Note: the PDK is modified. The flow below ran on IHP SG13G2 with a modified .lib file, in which the cells' delays, pin capacitances and power were randomly rescaled. The results are therefore not those of the original IHP SG13G2. The other PDK files (.lef, .gds, wire RC) are unchanged.

$ cat src/rtl/mmu_controller.sv
// rtl/mmu_controller.sv - CPU load/store/fetch port to word-wide synchronous RAM with byte lanes.
// Optional MMU_MISALIGN_TRAP_EN turns misaligned half/word accesses into faults instead of aligning them.
module mmu_controller #(
  parameter int          MEM_WORDS = 4096,
  parameter logic [31:0] BASE_ADDR = 32'h0000_0000
) (
  input  logic                         clk,
  input  logic                         reset_n,
  input  logic                         mmu_write_enable,
  input  logic                         mmu_read_enable,
  input  logic                         mmu_mem_signed_read,
  input  logic [1:0]                   mmu_mem_data_width,
  input  logic [31:0]                  mmu_address,
  input  logic [31:0]                  mmu_data_in,
  output logic [31:0]                  mmu_data_out,
  output logic                         mmu_mem_ready,
  output logic                         mmu_fault,
  output logic [$clog2(MEM_WORDS)-1:0] ram_addr,
  output logic [31:0]                  ram_wdata,
  output logic [3:0]                   ram_we,
  input  logic [31:0]                  ram_rdata
);

  localparam int          AW    = $clog2(MEM_WORDS);
  localparam logic [32:0] LIMIT = 33'(MEM_WORDS) << 2;

  typedef enum logic [1:0] {IDLE, ACCESS, RESP} state_t;
  state_t state, state_next;

  logic        req;
  logic [31:0] rel;
  logic [1:0]  off_raw, off_eff;
  logic        misalign, req_fault;
  logic [3:0]  lane_we;
  logic [31:0] lane_wdata;

  logic        is_write, signed_q, fault_q;
  logic [1:0]  width_q, off_q;
  logic [31:0] shifted, load_data;

  assign req     = mmu_write_enable | mmu_read_enable;
  assign rel     = mmu_address - BASE_ADDR;
  assign off_raw = mmu_address[1:0];

  always_comb begin
    state_next = state;
    case (state)
      IDLE:    if (req) state_next = ACCESS;
      ACCESS:  state_next = RESP;
      RESP:    state_next = IDLE;
      default: state_next = IDLE;
    endcase
  end

  always_ff @(posedge clk or negedge reset_n) begin
    if (!reset_n) state <= IDLE;
    else          state <= state_next;
  end

  // Request decode: alignment policy, fault causes and lane placement.
  always_comb begin
    misalign = 1'b0;
    off_eff  = off_raw;
`ifdef MMU_MISALIGN_TRAP_EN
    misalign = ((mmu_mem_data_width == 2'd1) && off_raw[0]) ||
               ((mmu_mem_data_width == 2'd2) && (off_raw != 2'd0));
`else
    if (mmu_mem_data_width == 2'd1) off_eff = {off_raw[1], 1'b0};
    if (mmu_mem_data_width == 2'd2) off_eff = 2'd0;
`endif
    req_fault = misalign || (mmu_mem_data_width == 2'd3) || ({1'b0, rel} >= LIMIT);

    lane_we    = 4'b0000;
    lane_wdata = mmu_data_in;
    case (mmu_mem_data_width)
      2'd0: begin
        lane_we    = 4'b0001 << off_eff;
        lane_wdata = {4{mmu_data_in[7:0]}};
      end
      2'd1: begin
        lane_we    = 4'b0011 << off_eff;
        lane_wdata = {2{mmu_data_in[15:0]}};
      end
      2'd2:    lane_we = 4'b1111;
      default: lane_we = 4'b0000;
    endcase
  end

  always_comb begin
    shifted   = ram_rdata >> {off_q, 3'b000};
    load_data = shifted;
    case (width_q)
      2'd0: load_data = signed_q ? {{24{shifted[7]}}, shifted[7:0]} : {24'd0, shifted[7:0]};
      2'd1: load_data = signed_q ? {{16{shifted[15]}}, shifted[15:0]} : {16'd0, shifted[15:0]};
      default: load_data = shifted;
    endcase
  end

  // The RAM address and write strobes are registered at the request edge so they
  // are presented during ACCESS; ready/fault are registered at the RESP edge.
  always_ff @(posedge clk or negedge reset_n) begin
    if (!reset_n) begin
      mmu_data_out  <= 32'd0;
      mmu_mem_ready <= 1'b0;
      mmu_fault     <= 1'b0;
      ram_addr      <= '0;
      ram_wdata     <= 32'd0;
      ram_we        <= 4'b0000;
      is_write      <= 1'b0;
      signed_q      <= 1'b0;
      fault_q       <= 1'b0;
      width_q       <= 2'd0;
      off_q         <= 2'd0;
    end else begin
      mmu_mem_ready <= 1'b0;
      mmu_fault     <= 1'b0;
      case (state)
        IDLE: if (req) begin
          is_write  <= mmu_write_enable;
          signed_q  <= mmu_mem_signed_read;
          width_q   <= mmu_mem_data_width;
          off_q     <= off_eff;
          fault_q   <= req_fault;
          ram_addr  <= rel[AW+1:2];
          ram_wdata <= lane_wdata;
          ram_we    <= (mmu_write_enable && !req_fault) ? lane_we : 4'b0000;
        end
        ACCESS: ram_we <= 4'b0000;
        RESP: begin
          mmu_mem_ready <= 1'b1;
          mmu_fault     <= fault_q;
          if (fault_q)       mmu_data_out <= 32'd0;
          else if (!is_write) mmu_data_out <= load_data;
        end
        default: ;
      endcase
    end
  end

endmodule

$ cat config.mk
export PLATFORM = ihp-sg13g2
export DESIGN_NAME = mmu_controller
export DESIGN_NICKNAME = d
export VERILOG_FILES = /design/src/rtl/mmu_controller.sv
export SDC_FILE = /design/constraint.sdc
export NUM_CORES = 1
export LEC_CHECK = 0
export ABC_AREA = 0
export CORE_MARGIN = 30
export CORE_UTILIZATION = 62
export CTS_CLUSTER_SIZE = 4
export DETAILED_ROUTE_END_ITERATION = 8
export DONT_BUFFER_PORTS = 1
export LIB_FILES = /design/modified/sg13g2_stdcell_typ_1p20V_25C.lib
export PLACE_DENSITY = 0.82
export SLEW_MARGIN = 20
export SYNTH_ARGS = -nofsm -noshare
export SYNTH_HDL_FRONTEND = slang
export SYNTH_SLANG_ARGS = --single-unit
$ cat constraint.sdc
create_clock -name clk -period 1.2 [get_ports clk]
set_input_delay 0.24 -clock clk [delete_from_list [all_inputs] [get_ports clk]]
set_output_delay 0.24 -clock clk [all_outputs]
set_load 0.05 [all_outputs]
$ cat ihp-sg13g2_excerpts/config.mk
# Excerpt of ihp-sg13g2/config.mk
# The design's config.mk overrides what is set with ?=.
export DONT_USE_CELLS += \
sg13g2_lgcp_1 \
sg13g2_sighold \
sg13g2_slgcp_1 \
sg13g2_dfrbp_2
export MIN_ROUTING_LAYER    ?= Metal2
export MAX_ROUTING_LAYER    ?= Metal5
$ cat ihp-sg13g2_excerpts/tech.lef
# Excerpt of ihp-sg13g2/lef/sg13g2_tech.lef
LAYER Metal2
  TYPE ROUTING ;
  DIRECTION VERTICAL ;
  PITCH 0.48 ;
  WIDTH 0.20 ;
END Metal2
LAYER Metal3
  TYPE ROUTING ;
  DIRECTION HORIZONTAL ;
  PITCH 0.42 ;
  WIDTH 0.20 ;
END Metal3
LAYER Metal4
  TYPE ROUTING ;
  DIRECTION VERTICAL ;
  PITCH 0.48 ;
  WIDTH 0.20 ;
END Metal4
LAYER Metal5
  TYPE ROUTING ;
  DIRECTION HORIZONTAL ;
  PITCH 0.42 ;
  WIDTH 0.20 ;
END Metal5
# Excerpt of ihp-sg13g2/lef/sg13g2_stdcell.lef
SITE CoreSite
  CLASS CORE ;
  SIZE 0.48 BY 3.78 ;
END CoreSite
$ cat ihp-sg13g2_excerpts/setRC.tcl
# Excerpt of ihp-sg13g2/setRC.tcl
# kohm/um and pF/um, for estimates until the routed wires are extracted.
set_layer_rc -layer Metal2 -resistance 2.53519E-03 -capacitance 1.69121E-04
set_layer_rc -layer Metal3 -resistance 1.54329E-03 -capacitance 1.82832E-04
set_layer_rc -layer Metal4 -resistance 6.31424E-04 -capacitance 1.66454E-04
set_layer_rc -layer Metal5 -resistance 6.84051E-04 -capacitance 8.57431E-05
set_wire_rc -signal -resistance 2.07259E-03 -capacitance 1.73072E-04
set_wire_rc -clock -resistance 2.48603E-03 -capacitance 1.44812E-04
$ cat ihp-sg13g2_excerpts/modified/cells.lib
/* modified .lib: these are not the original PDK's values */
/* An excerpt, not the whole library; the values are the modified ones that the flow read. Cells:
   for some kinds of gate, the type with the most instances after synthesis (run 1). It also covers
   part of the worst setup path after layout (run 1). Some of that path's arcs have their delay
   table, with only the index points near the path's slews and loads. Further tables are examples,
   with their first few index points only. Other cells, attributes and tables are omitted. */
/* /design/modified/sg13g2_stdcell_typ_1p20V_25C.lib (modified) */
library (sg13g2_stdcell_typ_1p20V_25C) {
  delay_model : table_lookup;
  capacitive_load_unit (1,pf);
  leakage_power_unit : "1pW";
  time_unit : "1ns";
  voltage_unit : "1V";
  nom_voltage : 1.2;
  power_lut_template (POWER_7x7ds1) {
    variable_1 : input_transition_time;
    variable_2 : total_output_net_capacitance;
  }
  lu_table_template (TIMING_DELAY_7x7ds1) {
    variable_1 : input_net_transition;
    variable_2 : total_output_net_capacitance;
  }
  power_lut_template (passive_POWER_7x1ds1) {
    variable_1 : input_transition_time;
  }
  cell (sg13g2_a21oi_1) {
    area : 9.072;
    cell_leakage_power : 168.281;
    pin (Y) {
      direction : "output";
      function : "!((A1*A2)+B1)";
      max_capacitance : 0.3;
      timing () {
        related_pin : "A1";
        timing_sense : negative_unate;
        timing_type : combinational;
        cell_rise (TIMING_DELAY_7x7ds1) {
          index_1 ("0.0186, 0.0966");
          index_2 ("0.001, 0.0234");
          values ( \
            "0.0314298, 0.119731", \
            "0.048674, 0.141479" \
          );
        }
      }
      internal_power () {
        related_pin : "B1";
        rise_power (POWER_7x7ds1) {
          index_1 ("0.0186, 0.0966, 0.174");
          index_2 ("0.001, 0.0234, 0.039");
          values ( \
            "0.00231502, 0.00277691, 0.0027343", \
            "0.00225366, 0.00252001, 0.00256959", \
            "0.00241263, 0.00244099, 0.00250241" \
          );
        }
      }
    }
    pin (A1) {
      direction : "input";
      capacitance : 0.0036167;
    }
    pin (A2) {
      direction : "input";
      capacitance : 0.00365939;
    }
    pin (B1) {
      direction : "input";
      capacitance : 0.00345395;
    }
  }
  cell (sg13g2_and4_1) {
    area : 14.5152;
    cell_leakage_power : 230.902;
    pin (X) {
      direction : "output";
      function : "(A*B*C*D)";
      max_capacitance : 0.3;
      timing () {
        related_pin : "A";
        timing_sense : positive_unate;
        timing_type : combinational;
        cell_rise (TIMING_DELAY_7x7ds1) {
          index_1 ("0.0186, 0.0966, 0.174");
          index_2 ("0.001, 0.0234");
          values ( \
            "0.0978534, 0.169119", \
            "0.12372, 0.195575", \
            "0.144845, 0.21749" \
          );
        }
      }
    }
    pin (A) {
      direction : "input";
      capacitance : 0.00234607;
    }
    pin (B) {
      direction : "input";
      capacitance : 0.00247083;
    }
    pin (C) {
      direction : "input";
      capacitance : 0.00246628;
    }
    pin (D) {
      direction : "input";
      capacitance : 0.00247416;
    }
  }
  cell (sg13g2_buf_1) {
    area : 7.2576;
    cell_leakage_power : 166.579;
    pin (X) {
      direction : "output";
      function : "A";
      max_capacitance : 0.3;
      timing () {
        related_pin : "A";
        timing_sense : positive_unate;
        timing_type : combinational;
        cell_rise (TIMING_DELAY_7x7ds1) {
          index_1 ("0.0186, 0.0966, 0.174");
          index_2 ("0.001, 0.0234, 0.039");
          values ( \
            "0.054671, 0.126847, 0.17478", \
            "0.0912717, 0.164151, 0.212163", \
            "0.114167, 0.187857, 0.235777" \
          );
        }
      }
    }
    pin (A) {
      direction : "input";
      capacitance : 0.0024671;
    }
  }
  cell (sg13g2_buf_4) {
    area : 14.5152;
    pin (X) {
      direction : "output";
      function : "A";
      max_capacitance : 1.2;
      timing () {
        related_pin : "A";
        timing_sense : positive_unate;
        timing_type : combinational;
        cell_rise (TIMING_DELAY_7x7ds1) {
          index_1 ("0.0186, 0.0966, 0.174");
          index_2 ("0.001, 0.0936");
          values ( \
            "0.077949, 0.161119", \
            "0.123818, 0.208289", \
            "0.156276, 0.243467" \
          );
        }
      }
    }
    pin (A) {
      direction : "input";
      capacitance : 0.00403534;
    }
  }
  cell (sg13g2_dfrbpq_1) {
    area : 48.9888;
    cell_leakage_power : 1010.82;
    pin (Q) {
      direction : "output";
      function : "IQ";
      max_capacitance : 0.3;
      timing () {
        related_pin : "CLK";
        timing_sense : non_unate;
        timing_type : rising_edge;
        cell_rise (TIMING_DELAY_7x7ds1) {
          index_1 ("0.0186, 0.0966");
          index_2 ("0.0234, 0.039, 0.0648, 0.108");
          values ( \
            "0.168383, 0.201303, 0.255924, 0.346776", \
            "0.197374, 0.230382, 0.284731, 0.375643" \
          );
        }
      }
    }
    pin (CLK) {
      direction : "input";
      capacitance : 0.00246502;
      internal_power () {
        rise_power (passive_POWER_7x1ds1) {
          index_1 ("0.0186, 0.0966, 0.174");
          values ( \
            "0.0152446, 0.0147115, 0.0147479" \
          );
        }
      }
    }
    pin (D) {
      direction : "input";
      capacitance : 0.00126346;
    }
    pin (RESET_B) {
      direction : "input";
      capacitance : 0.00452713;
    }
    ff (IQ,IQN) {
      clear : "RESET_B'";
      clocked_on : "CLK";
      next_state : "D";
    }
  }
  cell (sg13g2_inv_1) {
    area : 5.4432;
    cell_leakage_power : 90.7246;
    pin (Y) {
      direction : "output";
      function : "!(A)";
      max_capacitance : 0.3;
      timing () {
        related_pin : "A";
        timing_sense : negative_unate;
        timing_type : combinational;
        cell_rise (TIMING_DELAY_7x7ds1) {
          index_1 ("0.0186, 0.0966, 0.174");
          index_2 ("0.001, 0.0234, 0.039");
          values ( \
            "0.0252946, 0.104423, 0.157609", \
            "0.0489951, 0.156676, 0.211981", \
            "0.0608349, 0.198067, 0.259822" \
          );
        }
      }
    }
    pin (A) {
      direction : "input";
      capacitance : 0.00255203;
    }
  }
  cell (sg13g2_mux2_1) {
    area : 18.144;
    cell_leakage_power : 322.704;
    pin (X) {
      direction : "output";
      function : "(!S*A0)+(S*A1)";
      max_capacitance : 0.3;
      internal_power () {
        related_pin : "S";
        rise_power (POWER_7x7ds1) {
          index_1 ("0.0186, 0.0966");
          index_2 ("0.001, 0.0234, 0.039");
          values ( \
            "0.0103475, 0.0107814, 0.0108128", \
            "0.0102434, 0.0106553, 0.0107218" \
          );
        }
      }
    }
    pin (A0) {
      direction : "input";
      capacitance : 0.00316983;
    }
    pin (A1) {
      direction : "input";
      capacitance : 0.00328846;
    }
    pin (S) {
      direction : "input";
      capacitance : 0.00575735;
    }
  }
  cell (sg13g2_mux4_1) {
    area : 38.1024;
    pin (X) {
      direction : "output";
      function : "(A0*(!S0*!S1))+(A1*(S0*!S1))+(A2*(!S0*S1))+(A3*(S0*S1))";
      max_capacitance : 0.3;
      timing () {
        related_pin : "A3";
        timing_sense : positive_unate;
        timing_type : combinational;
        cell_fall (TIMING_DELAY_7x7ds1) {
          index_1 ("0.0186, 0.0966, 0.174");
          index_2 ("0.001, 0.0234, 0.039");
          values ( \
            "0.161347, 0.237436, 0.275074", \
            "0.190094, 0.26605, 0.303931", \
            "0.213517, 0.289986, 0.327697" \
          );
        }
      }
    }
    pin (A0) {
      direction : "input";
      capacitance : 0.00317194;
    }
    pin (A1) {
      direction : "input";
      capacitance : 0.0031461;
    }
    pin (A2) {
      direction : "input";
      capacitance : 0.0031704;
    }
    pin (A3) {
      direction : "input";
      capacitance : 0.0032408;
    }
    pin (S0) {
      direction : "input";
      capacitance : 0.00940361;
    }
    pin (S1) {
      direction : "input";
      capacitance : 0.00572058;
    }
  }
  cell (sg13g2_nand2_1) {
    area : 7.2576;
    cell_leakage_power : 87.7452;
    pin (Y) {
      direction : "output";
      function : "!(A*B)";
      max_capacitance : 0.3;
      timing () {
        related_pin : "A";
        timing_sense : negative_unate;
        timing_type : combinational;
        cell_fall (TIMING_DELAY_7x7ds1) {
          index_1 ("0.0966, 0.174");
          index_2 ("0.001, 0.0234");
          values ( \
            "0.0640468, 0.200375", \
            "0.079585, 0.24345" \
          );
        }
      }
    }
    pin (A) {
      direction : "input";
      capacitance : 0.00334768;
    }
    pin (B) {
      direction : "input";
      capacitance : 0.00345462;
    }
  }
  cell (sg13g2_nand4_1) {
    area : 10.8864;
    pin (Y) {
      direction : "output";
      function : "!(A*B*C*D)";
      max_capacitance : 0.3;
      timing () {
        related_pin : "C";
        timing_sense : negative_unate;
        timing_type : combinational;
        cell_rise (TIMING_DELAY_7x7ds1) {
          index_1 ("0.0186, 0.0966, 0.174");
          index_2 ("0.001, 0.0234, 0.039");
          values ( \
            "0.0404341, 0.118427, 0.171156", \
            "0.0782749, 0.171326, 0.225124", \
            "0.1002, 0.214616, 0.273504" \
          );
        }
      }
    }
    pin (A) {
      direction : "input";
      capacitance : 0.00333039;
    }
    pin (B) {
      direction : "input";
      capacitance : 0.00349199;
    }
    pin (C) {
      direction : "input";
      capacitance : 0.00351372;
    }
    pin (D) {
      direction : "input";
      capacitance : 0.00347923;
    }
  }
  cell (sg13g2_nor2b_1) {
    area : 9.072;
    cell_leakage_power : 259.213;
    pin (Y) {
      direction : "output";
      function : "!(A+!B_N)";
      max_capacitance : 0.3;
      timing () {
        related_pin : "A";
        timing_sense : negative_unate;
        timing_type : combinational;
        cell_rise (TIMING_DELAY_7x7ds1) {
          index_1 ("0.0186, 0.0966, 0.174");
          index_2 ("0.001, 0.0234, 0.039");
          values ( \
            "0.024019, 0.1143, 0.175614", \
            "0.0396128, 0.138285, 0.199677", \
            "0.0480191, 0.161025, 0.223386" \
          );
        }
      }
    }
    pin (A) {
      direction : "input";
      capacitance : 0.00377129;
    }
    pin (B_N) {
      direction : "input";
      capacitance : 0.00292305;
    }
  }
  cell (sg13g2_o21ai_1) {
    area : 9.072;
    cell_leakage_power : 193.759;
    pin (Y) {
      direction : "output";
      function : "!((A1+A2)*B1)";
      max_capacitance : 0.3;
      timing () {
        related_pin : "A1";
        timing_sense : negative_unate;
        timing_type : combinational;
        cell_rise (TIMING_DELAY_7x7ds1) {
          index_1 ("0.0186, 0.0966");
          index_2 ("0.001, 0.0234");
          values ( \
            "0.0655047, 0.219154", \
            "0.0934413, 0.250911" \
          );
        }
      }
    }
    pin (A1) {
      direction : "input";
      capacitance : 0.00411329;
    }
    pin (A2) {
      direction : "input";
      capacitance : 0.00407553;
    }
    pin (B1) {
      direction : "input";
      capacitance : 0.00391575;
    }
  }
  cell (sg13g2_or2_1) {
    area : 9.072;
    cell_leakage_power : 152.81;
    pin (X) {
      direction : "output";
      function : "(A+B)";
      max_capacitance : 0.3;
      timing () {
        related_pin : "A";
        timing_sense : positive_unate;
        timing_type : combinational;
        cell_rise (TIMING_DELAY_7x7ds1) {
          index_1 ("0.0186, 0.0966, 0.174");
          index_2 ("0.001, 0.0234, 0.039");
          values ( \
            "0.0636944, 0.138245, 0.187325", \
            "0.105689, 0.180832, 0.229971", \
            "0.132772, 0.208896, 0.257989" \
          );
        }
      }
    }
    pin (A) {
      direction : "input";
      capacitance : 0.00261688;
    }
    pin (B) {
      direction : "input";
      capacitance : 0.00243495;
    }
  }
}
Results with the modified .lib:
* Use of the excerpt's cells after synthesis (run 1)
** Instances and area
- dfrbpq_1 :: number 91, area of all instances 4458.0 µm²
- mux2_1 :: number 80, area of all instances 1451.5 µm²
- a21oi_1 :: number 39, area of all instances 353.8 µm²
- nand2_1 :: number 31, area of all instances 225.0 µm²
- o21ai_1 :: number 29, area of all instances 263.1 µm²
- nor2b_1 :: number 26, area of all instances 235.9 µm²
- inv_1 :: number 17, area of all instances 92.5 µm²
- buf_1 :: number 13, area of all instances 94.3 µm²
- buf_4 :: number 7, area of all instances 101.6 µm²
- or2_1 :: number 3, area of all instances 27.2 µm²
- mux4_1 :: number 2, area of all instances 76.2 µm²
- and4_1 :: number 2, area of all instances 29.0 µm²
- nand4_1 :: number 2, area of all instances 21.8 µm²
- other types (16) :: number 82, area of all instances 866.3 µm²
- all cells :: number 424, area of all instances 8296.3 µm²

* Cell delays on the worst setup path of the routed design (run 1)
Loads are pin plus wire capacitance. Wire resistance can move a delay away from a plain table lookup.
** Start of the path
- Path kind :: reg-to-reg
- Clock arrival at the launching flip-flop :: 0.3770 ns
** Arcs
- dfrbpq_1 :: timing arc CLK->Q, edge in and out rise->rise, wire delay to the input 0.0000 ns, slew at the input 0.0389 ns, load capacitance 0.0398 pF, arc delay 0.2104 ns, arrival at the output 0.5874 ns
- mux2_1 :: timing arc S->X, edge in and out rise->fall, wire delay to the input 0.0002 ns, slew at the input 0.1262 ns, load capacitance 0.0125 pF, arc delay 0.2012 ns, arrival at the output 0.7888 ns
- mux4_1 :: timing arc A3->X, edge in and out fall->fall, wire delay to the input 0.0001 ns, slew at the input 0.0574 ns, load capacitance 0.0052 pF, arc delay 0.1901 ns, arrival at the output 0.9790 ns
- nand4_1 :: timing arc C->Y, edge in and out fall->rise, wire delay to the input 0.0000 ns, slew at the input 0.0427 ns, load capacitance 0.0048 pF, arc delay 0.0663 ns, arrival at the output 1.0454 ns
- buf_4 :: timing arc A->X, edge in and out rise->rise, wire delay to the input 0.0000 ns, slew at the input 0.0572 ns, load capacitance 0.0366 pF, arc delay 0.1324 ns, arrival at the output 1.1778 ns
- buf_1 :: timing arc A->X, edge in and out rise->rise, wire delay to the input 0.0008 ns, slew at the input 0.0575 ns, load capacitance 0.0281 pF, arc delay 0.1595 ns, arrival at the output 1.3381 ns
- nand2_1 :: timing arc A->Y, edge in and out rise->fall, wire delay to the input 0.0005 ns, slew at the input 0.1324 ns, load capacitance 0.0016 pF, arc delay 0.0756 ns, arrival at the output 1.4142 ns
** At the end point
- Arrival :: 1.4142 ns
- Data required time :: 1.4863 ns
- Slack :: 0.0721 ns

Results with the modified .lib:
==> key figures, run 1 <==
Clock network
  – Clock sinks: 91
  – Skew-Pair Late Insertion Delay: 0.39 ns
  – CTS tree: done
  – Clk slew on worst S/H paths: approximately 0.040 ns
  – Cts bufs inserted: 17
  – H-Tree Depth: 4
  – Clk buf depth: 2
  – Root Driver: buf_4

Setup path
  – Launching point of the worst reg2reg path: off_q[0]
  – Slowest CP cell: dfrbpq_1
  – CP Class: reg2reg
  – Crit path buffers/inverters: 2
  – Worst Path Arrival: 1.41 ns
  – Reg-to-Reg End: mmu_data_out[23]
  – Crit path capture type: flip-flop
  – Critical Path Start Type: flip-flop
  – Worst R2R Path Depth: 6
  – Worst Setup SP: off_q[0]
  – CP Cell Sequence: mux2_1 -> mux4_1 -> nand4_1 -> buf_4 -> buf_1 -> nand2_1
  – Crit-path max cell delay: 0.21 ns
  – Crit path max-delay family: multiplexers
  – Req. time, crit path: 1.49 ns
  – Flop-to-flop setup slack: between 0.07 and 0.08 ns
  – Worst-path maximum fanout: 6

Finish
  – Synthesis-to-layout area growth: 17.69%
  – Final core utilization: 0.7475
  – Most common cell after layout, fill and taps aside: dfrbpq_1
  – # diodes: 0
  – Fin nets: 607
  – Most frequent cells in the layout: dfrbpq_1 (91), mux2_1 (80), dlygate4sd3_1 (54)
  – Layout cell share with drive strength beyond 1: 0.09467

Power and ir drop
  – Reg power frac: 0.676
  – Worst IR Drop VDD: ~0.022 V
  – Int Power: between 0.01 and 0.015 W
  – Switching share of power: 0.2955
  – Leakage: 501.1 nW
  – Pwr/cell area: 1594 nW/um^2
  – P_sw: between 0.004 and 0.005 W
  – Clock network power share: 0.110
  – Combinational share of power: 0.213

Synth
  – Ys Warns: 1
  – Post-synth cell types: 29
  – Sequential element share of the synthesized area: 0.5373
  – Top cell type's share of synthesized area: 0.5373
  – Yosys reg bits: between 90 and 100
  – Synth area leaders: dfrbpq_1 (54%), mux2_1 (17%), a21oi_1 (4.3%)
  – Syn Inst Count: between 400 and 500
  – Largest area contributor in the netlist: dfrbpq_1
  – Syn_nets: 527
  – Synth Cell Area: just over 8000 sq um
  – Syn avg cell area: 19.57 sq um

Timing
  – Hold Fails Final Rpt: 0
  – Measured slew at the worst slew-check pin: 0.3294 ns
  – Fmax: 0.8866 GHz
  – Final Setup Violations: 0
  – Minimum clock period: 1.128 ns
  – Final TNS setup: 0 ns
  – RSZ-0062 raised after global routing: no
  – Pins over their fanout limit: 3
  – Slew headroom: 0.8686
  – Fin crit share: 0.9399
  – Setup Skew: 0.01154 ns
  – Final Max Tran Viols: 0

Floorplanning
  – Well tap count: 0
  – Chip Width: 175.7 um
  – Core Region: 13,060 sq um
  – IO Pins: 185
  – Die span in y: approximately 180 um
  – Row count: 30
  – Initial core utilization: 0.6351
  – Die Area: between 30,000 and 40,000 sq um

Hold path
  – Worst hold stages: 2
  – HP Class: in2reg
  – End of the worst hold path: ram_we[3]
  – HP Start: mmu_mem_data_width[1]

Run status
  – Failing checks: fanout limit
  – Run status: complete, but fails checks

Detailed routing
  – DR WL Metal4: about 870 um
  – Vias: 3,559
  – DRC: 0
  – Avg WL per Cell: 41.18 um
  – 1st-pass router iterations: 4
  – Metal2 WL: roughly 12 mm
  – Antenna Nets Post-Route: 0
  – Final WL: between 20 and 25 mm
  – Vias per Instance: approximately 7
  – Initial DRC Count: 253
  – Metal3 routed WL: between 8 and 9 mm

Global route
  – GRT Overall Usage: 0.09033
  – Vias in the first global route: approximately 3,600
  – Gr ovfl total: 0
  – Largest net degree at the start of global routing: 87
  – Initial antenna violation count: 0
  – Global-route wire length before repair: ~30 mm

Run
  – Maxcap violations: 0

Placed design
  – IO buf count: 0
  – GP Congestion: 0.5666
  – DP HPWL: around 16 mm
==> routing by layer <==
layer,GRT usage,share of wire,vias up
Metal5,0,0,-
Metal3,0.1281,0.40,141
Metal1,-,-,1718
Metal2,0.2433,0.55,1700
Metal4,0.003605,0.042,0
==> state kept, by name (all words and copies together) (netlist names) <==
signal         count
signed_q           1
state              2
fault_q            1
off_q              2
width_q            2
mmu_mem_ready      1
ram_addr          12
mmu_data_out      32
is_write           1
ram_wdata         32
ram_we             4
mmu_fault          1
==> Yosys cell counts <==
| cell type | n |
|---|---|
| and2_1 | 2 |
| nand2b_1 | 6 |
| inv_4 | 1 |
| nor2_1 | 16 |
| buf_1 | 13 |
| nor4_2 | 1 |
| nand2_1 | 31 |
| buf_8 | 1 |
| nor2b_1 | 26 |
| or2_1 | 3 |
| mux4_1 | 2 |
| dfrbpq_1 | 91 |
| nand2b_2 | 2 |
| nor2_2 | 1 |
| nand3_1 | 1 |
| a21o_1 | 1 |
| buf_2 | 7 |
| buf_4 | 7 |
| o21ai_1 | 29 |
| inv_1 | 17 |
| and4_1 | 2 |
| a22oi_1 | 25 |
| a21oi_1 | 39 |
| nand4_1 | 2 |
| nor3_1 | 3 |
| buf_16 | 1 |
| mux2_1 | 80 |
| nor4_1 | 4 |
| nand2_2 | 10 |
==> power groups by stage <==
| stage | clock (W) | combinational, W | sequential [W] |
|---|---|---|---|
| final | 0.00172 | 0.00332 | 0.0105 |
| after global routing | 0.00186 | 0.00358 | 0.0107 |
| after CTS | 0.00175 | 0.00324 | 0.0106 |
| after detailed placement | 0 | 0.00310 | 0.0106 |
| after global placement | 0 | 0.00300 | 0.0106 |
| after floorplan | 0 | 0.00255 | 0.0102 |
==> cell type report <==
cell class	instances	area [sq um]
clock inverters	5	27.22
multi-input cells	286	3407
fillers	505	3299
inverters	18	103.4
clock buffers	17	391.9
flip-flops and latches	91	4458
repair buffers	90	1377
==> stage by stage <==
| step | instances | hold slack [ns] | total power, W | area, sq um | setup slack [ns] |
|---|---|---|---|---|---|
| 2_1_floorplan | 424 | 0.2150 | 0.01278 | 8297 | 0.2107 |
| 3_3_place_gp | 429 | 0.2291 | 0.01363 | 8372 | 0.08532 |
| 3_5_place_dp | 429 | 0.2279 | 0.01374 | 8372 | 0.02345 |
| 4_1_cts | 505 | -0.02867 | 0.01557 | 9673 | 0.01285 |
| 5_1_grt | 507 | 0.006997 | 0.01611 | 9765 | 0.004193 |
| 6_report | 507 | 0.02506 | 0.01556 | 9765 | 0.07211 |
==> logic make-up after synthesis <==
family                 synth area share
AOI/OAI and AO/OA                0.1086
buffers and inverters           0.05205
and+or+nand+nor                  0.1179
DFF                              0.5373
muxes                            0.1841
==> worst max path at each step <==
stage | cells past startpoint | to
detailed placement | 6 | mmu_data_out[27]
global placement | 6 | mmu_data_out[27]
finish | 6 | mmu_data_out[23]
floorplan | 5 | ram_wdata[11]
global route | 6 | mmu_data_out[23]
CTS | 6 | mmu_data_out[27]
==> repair_timing <==
item	in CTS	in global routing
setup endpoints to repair	0	5
resized for setup	0	1
hold endpoints to repair	50	42
setup buffers	0	0
hold buffers	54	2
Power figures use the tool's default switching activity.
==> run 2: changes to the inputs <==
--- a/config.mk
+++ b/config.mk
@@ -5,9 +5,9 @@
 export SDC_FILE = /design/constraint.sdc
 export NUM_CORES = 1
 export LEC_CHECK = 0
-export ABC_AREA = 0
+export ABC_AREA = 1
 export CORE_MARGIN = 30
-export CORE_UTILIZATION = 62
+export CORE_UTILIZATION = 63
 export CTS_CLUSTER_SIZE = 4
 export DETAILED_ROUTE_END_ITERATION = 8
 export DONT_BUFFER_PORTS = 1
Results with the modified .lib:
==> run 2 against run 1 <==
  * The run still ends with fanout limit unresolved
  * Synthesized cell count is 47% higher
  * Worst hold slack worse by 0.0025 ns
  * Via count is 26% higher
  * First-iteration DRC count is 59% higher
  * Global-route usage hardly changed
  * Cell count is 41% higher
  * Utilization is 0.89 points lower
  * Register-to-register slack better by 0.08 ns
  * Worst setup slack better by 0.076 ns
  * Flip-flop and latch count stayed put
  * Critical path depth is 2 higher
  * Non-clock buffer count is 8 higher
  * Critical endpoint is now ram_wdata[21]
==> key figures, run 2 <==
Synth
  – Sequential element share of the synthesized area: 0.4899
  – Top cell type's share of synthesized area: 0.4899
  – Syn Inst Count: 624
  – Yosys reg bits: 91
  – Synth Cell Area: slightly above 9000 sq um
  – Synth area leaders: dfrbpq_1 (49%), nor2b_1 (8.8%), inv_1 (7.9%)
  – Syn_nets: roughly 730
  – Ys Warns: 1
  – Post-synth top cells: inv_1 (132), dfrbpq_1 (91), nor2b_1 (88)
  – Largest area contributor in the netlist: dfrbpq_1
  – Top-count cell post-synth: inv_1
  – Synth Flop Type: dfrbpq_1
  – Post-synth cell types: 23
  – Syn avg cell area: between 10 and 15 sq um

Finish
  – Most common cell after layout, fill and taps aside: inv_1
  – Most frequent cells in the layout: inv_1 (137), dfrbpq_1 (91), nor2b_1 (88)
  – Top Registers: mmu_data_out x32, ram_wdata x32, ram_addr x12
  – Synthesis-to-layout area growth: 13.66%
  – Fin nets: 815
  – Final core utilization: 0.7386
  – Layout cell share with drive strength beyond 1: 0.06993
  – Filler cells: 602
  – # diodes: 0

Setup path
  – Req. time, crit path: approximately 1.5 ns
  – CP Class: reg2reg
  – Crit path capture type: flip-flop
  – Worst Path Arrival: 1.34 ns
  – Worst-path maximum fanout: 8
  – Critical Path Start Type: flip-flop

Global route
  – Largest net degree at the start of global routing: 92
  – GRT Metal2 Usage: 0.2495
  – Metal4 GRT Util: 0.0002671
  – Metal3 usage: 0.1246
  – Initial antenna violation count: 0
  – Gr ovfl total: 0
  – Layer with the highest usage: Metal2
  – Vias in the first global route: 4,239
  – Global-route wire length before repair: 32.83 mm
  – GRT Overall Usage: 0.09008

Floorplanning
  – Die span in y: 180.2 um
  – Well tap count: 0
  – Initial core utilization: 0.6498
  – Core Region: 14,010 sq um
  – Die Area: around 32,000 sq um
  – Row count: 31
  – Chip Width: 180.2 um
  – IO Pins: 185

Power and ir drop
  – Pwr/cell area: 1342 nW/um^2
  – Clock network power share: 0.125
  – Leakage: 535.3 nW
  – Int Power: 0.009619 W
  – Reg power frac: 0.652
  – P_sw: 0.004259 W
  – Combinational share of power: 0.224
  – Worst IR Drop VDD: ~0.013 V
  – Switching share of power: 0.3069

Clock network
  – Clk buf depth: 2
  – Cts bufs inserted: 17
  – Clock sinks: 91
  – Post-cts sizing count: 0
  – Skew-Pair Late Insertion Delay: 0.38 ns
  – H-Tree Depth: 4
  – Root Driver: buf_4
  – CTS tree: done
  – Clk slew on worst S/H paths: 0.04 ns

Timing
  – Final Setup Violations: 0
  – Minimum clock period: 1.052 ns
  – Measured slew at the worst slew-check pin: ~0.76 ns
  – Fmax: around 0.95 GHz
  – Setup Skew: slightly below 0.009 ns
  – Final Max Tran Viols: 0
  – Pins over their fanout limit: 5
  – Hold Fails Final Rpt: 0
  – RSZ-0062 raised after global routing: no
  – Fin crit share: 0.8763
  – Final TNS setup: 0 ns
  – Worst path setup slack after routing: about 0.15 ns
  – Slew headroom: 0.6962

Placed design
  – DP HPWL: 17.45 mm
  – IO buf count: 0
  – GP Congestion: 0.5989
  – Setup WS pre-CTS: 0.1527 ns

Detailed routing
  – Initial DRC Count: 403
  – Avg WL per Cell: 32.27 um
  – Vias per Instance: between 6 and 7
  – DRC: 0
  – Antenna Nets Post-Route: 0
  – Vias: 4,480
  – 1st-pass router iterations: 4
  – Final WL: 23.07 mm

Run status
  – Failing checks: fanout limit
  – Run status: complete, but fails checks

Run
  – Maxcap violations: 0

Hold path
  – HP Class: in2reg
## run 2: final cells by class
class	instances	area, sq um	share of cell area
clock buffer	17	391.9	0.03789
clock inverter	5	27.22	0.002631
inverter	141	809.2	0.07823
multi-input combinational	363	3402	0.3289
sequential	91	4458	0.4310
timing repair buffer	98	1256	0.1214
## run 2: metrics by stage
stage | power (W) | hold slack [ns] | cell area, sq um | instances
global placement | 0.01186 | 0.2116 | 9047 | 641
global route | 0.01441 | 0.008521 | 10340 | 715
detailed placement | 0.01199 | 0.2134 | 9047 | 641
finish | 0.01388 | 0.02261 | 10340 | 715
floorplan | 0.01140 | 0.2027 | 9101 | 624
CTS | 0.01378 | -0.03981 | 10230 | 710
## run 2: cells by family (layout without fill, tap and decap cells)
| logic type | count (synthesis) | count (layout) | share of synthesized area |
|---|---|---|---|
| buf+inv | 170 | 261 | 0.1364 |
| compound gates | 110 | 110 | 0.1223 |
| mux | 12 | 12 | 0.02393 |
| simple gates | 241 | 241 | 0.2275 |
| flops | 91 | 91 | 0.4899 |
## run 2: final timing paths
path | start | end | slack [ns] | depth (start not counted)
worst max-delay path | state[1] | ram_wdata[21] | 0.15 | 8
worst min-delay path | mmu_address[1] | off_q[1] | 0.02 | 4
worst max register to register | state[1] | ram_wdata[21] | 0.15 | 8
worst min register to register | state[0] | mmu_mem_ready | 0.22 | 1
max in group asynchronous | reset_n | mmu_data_out[11] | 0.18 | 1
min in group asynchronous | reset_n | ram_wdata[21] | 0.05 | 1
## run 2: metal layers
layer   vias to the layer above  part of all wire  routed length (um)
Metal1                     2219                 -                   -
Metal2                     2045              0.55               12760
Metal3                      216              0.39                9061
Metal4                        0             0.054                1252
Metal5                        -                 0                   0
## run 2: worst max-delay path, stage by stage, from the launching register on
cell      delay, ns
dfrbpq_1       0.17
nor2_1         0.04
inv_1          0.04
nor2_1         0.06
buf_2          0.15
buf_1          0.21
buf_1          0.17
a221oi_1       0.07
inv_1          0.04
## run 2: power by group through the flow
| stage | logic, W | clock network [W] | registers (W) |
|---|---|---|---|
| final | 0.00310 | 0.00173 | 0.00905 |
| after global routing | 0.00340 | 0.00187 | 0.00914 |
| after CTS | 0.00297 | 0.00174 | 0.00907 |
| after global placement | 0.00274 | 0 | 0.00911 |
| after floorplan | 0.00257 | 0 | 0.00883 |
| after detailed placement | 0.00288 | 0 | 0.00912 |
## run 2: what timing repair did
item                      in CTS  in global routing
hold buffers                  47                  5
setup buffers                  0                  0
hold endpoints to repair     102                 23
==> run 3: changes to the inputs <==
--- a/config.mk
+++ b/config.mk
@@ -13,6 +13,7 @@
 export DONT_BUFFER_PORTS = 1
 export LIB_FILES = /design/modified/sg13g2_stdcell_typ_1p20V_25C.lib
 export PLACE_DENSITY = 0.82
+export REMOVE_ABC_BUFFERS = 1
 export SLEW_MARGIN = 20
 export SYNTH_ARGS = -nofsm -noshare
 export SYNTH_HDL_FRONTEND = slang
Results with the modified .lib:
==> run 3 against run 2 <==
  * The run still ends with fanout limit unresolved
  * Non-clock buffer count grew 8
  * Largest power group unchanged
  * Critical endpoint is now ram_wdata[20]
  * Clock-buffer cell count stayed put
  * Worst hold slack worse by 0.0078 ns
  * Worst setup slack worse by 0.054 ns
  * Utilization rose by 0.38 points
  * Clock skew shrank 0.0053 ns
  * First-iteration DRC count fell by 24%
  * Clock power about the same
==> key figures, run 3 (synthesized netlist as in run 2, its figures left out) <==
Run status
  – Run status: complete, but fails checks
  – Failing checks: fanout limit

Power and ir drop
  – Pwr/cell area: approximately 1300 nW/um^2
  – Worst IR Drop VDD: 0.01376 V
  – Design Power: 0.01397 W
  – Leakage: between 500 and 600 nW

Setup path
  – Worst Path Arrival: roughly 1.4 ns
  – Req. time, crit path: 1.49 ns
  – Crit path max-delay family: buffers and inverters
  – Slowest CP cell: buf_1
  – Crit path capture type: flip-flop
  – Crit path buffers/inverters: 5
  – Crit-path max cell delay: roughly 0.22 ns
  – Reg-to-Reg End: ram_wdata[20]
  – Worst R2R Path Depth: 9
  – CP Class: reg2reg
  – Worst-path maximum fanout: 8
  – CP Cell Sequence: nor2_1 -> inv_1 -> nor2_1 -> buf_2 -> buf_1 -> buf_1 -> nor2b_1 -> a221oi_1 -> inv_1
  – Flop-to-flop setup slack: 0.09 ns
  – Launching point of the worst reg2reg path: state[1]
  – Critical Path Start Type: flip-flop

Floorplanning
  – Core Region: roughly 14,000 sq um
  – Well tap count: 0
  – IO Pins: 185
  – Die Area: 32,470 sq um
  – Initial core utilization: 0.6498
  – Chip Width: 180.2 um
  – Die span in y: 180.2 um
  – Row count: 31

Clock network
  – Setup Fix Bufs, Post-CTS: 0
  – H-Tree Depth: 4
  – CTS tree: done
  – Root Driver: buf_4
  – Clock sinks: between 90 and 100
  – Cts bufs inserted: 17
  – Skew-Pair Late Insertion Delay: ~0.38 ns
  – Clk slew on worst S/H paths: 0.04 ns
  – Clk buf depth: 2

Detailed routing
  – Initial DRC Count: about 310
  – Final WL: 23.10 mm
  – Vias: 4,531
  – DRC: 0
  – Antenna Nets Post-Route: 0
  – Vias per Instance: 6.267
  – Avg WL per Cell: 31.95 um
  – 1st-pass router iterations: 4

Finish
  – Synthesis-to-layout area growth: 14.23%
  – Design area: between 10,000 and 15,000 sq um
  – Final core utilization: 0.7423
  – Most frequent cells in the layout: inv_1 (137), dfrbpq_1 (91), nor2b_1 (88)
  – Filler cells: 593
  – Fin nets: between 800 and 900
  – # diodes: 0
  – Top Registers: mmu_data_out x32, ram_wdata x32, ram_addr x12
  – Most common cell after layout, fill and taps aside: inv_1
  – Layout cell share with drive strength beyond 1: 0.06777
  – Filler-free cell count of the finished design: roughly 720

Global route
  – Global-route wire length before repair: 33.65 mm
  – Vias in the first global route: 4,322
  – GRT Overall Usage: 0.09205
  – Gr ovfl total: 0
  – Largest net degree at the start of global routing: between 90 and 100
  – Initial antenna violation count: 0

Placed design
  – IO buf count: 0
  – GP Congestion: 0.6043
  – DP HPWL: 17.15 mm
  – Placed cell count: 650
  – DP Area: approximately 9100 sq um

Timing
  – Hold Fails Final Rpt: 0
  – Minimum clock period: roughly 1.1 ns
  – Fmax: around 0.9 GHz
  – Final Max Tran Viols: 0
  – Final Setup Violations: 0
  – Slew headroom: 0.6893
  – Measured slew at the worst slew-check pin: 0.7791 ns
  – RSZ-0062 raised after global routing: no
  – Pins over their fanout limit: 4
  – Fin crit share: 0.9217
  – Final TNS setup: 0 ns
  – Setup Skew: 0.003645 ns

Hold path
  – HP Class: in2reg
  – HP Start: mmu_mem_data_width[1]
  – Worst hold stages: 3
  – End of the worst hold path: ram_wdata[22]

Run
  – Maxcap violations: 0
[run 3: changes by cell type in the layout (fill, tap and decap cells not counted), sizes merged]
| cell | previous run | this run |
|---|---|---|
| dlygate4sd3 | 51 | 50 |
| buf | 64 | 73 |
[run 3: per-stage QoR]
stage                     setup slack [ns]  hold WS, ns
final                              0.09398      0.01477
after global routing               0.01539     0.001576
after global placement              0.1412       0.2069
after floorplan                     -1.049       0.2027
after CTS                          0.05589     -0.04426
after detailed placement          -0.05635       0.2137
[run 3: power breakdown]
group          internal (W)  total (W)  switching [W]
clock              0.000985    0.00173       0.000742
sequential          0.00730    0.00907        0.00177
combinational       0.00135    0.00317        0.00181
[run 3: how the worst max path moves through the flow]
stage,from,endpoint,cells past startpoint
finish,state[1],ram_wdata[20],9
global route,state[1],ram_wdata[20],9
CTS,state[1],ram_addr[11],7
detailed placement,mmu_write_enable,ram_addr[0],6
global placement,mmu_write_enable,ram_addr[4],5
floorplan,mmu_write_enable,ram_wdata[23],8
[run 3: layer usage]
layer   up-vias  track usage  wire length (um)
Metal3      204       0.1381              9692
Metal4        4     0.003339              1348
Metal5        -            0                48
Metal2     2094       0.2381             12010
Metal1     2229            -                 -
[run 3: area by class of cell]
cell class,instances,area (sq um),share of cell area
Sequential cell,91,4458,0.4288
Clock buffer,17,391.9,0.03770
Multi-Input combinational cell,363,3402,0.3272
Clock inverter,5,27.22,0.002618
Inverter,141,809.2,0.07784
Timing Repair Buffer,106,1308,0.1258
[run 3: tightest hold or removal path, stage by stage]
cell,delay (ns)
nor2_1,0.02
a221oi_1,0.07
inv_1,0.04
[run 3: repair_timing]
item | CTS | global route
hold buffers | 47 | 4
gates resized for setup | 1 | 2
cloned | 0 | 0
hold endpoints to repair | 102 | 17
setup endpoints to repair | 8 | 2
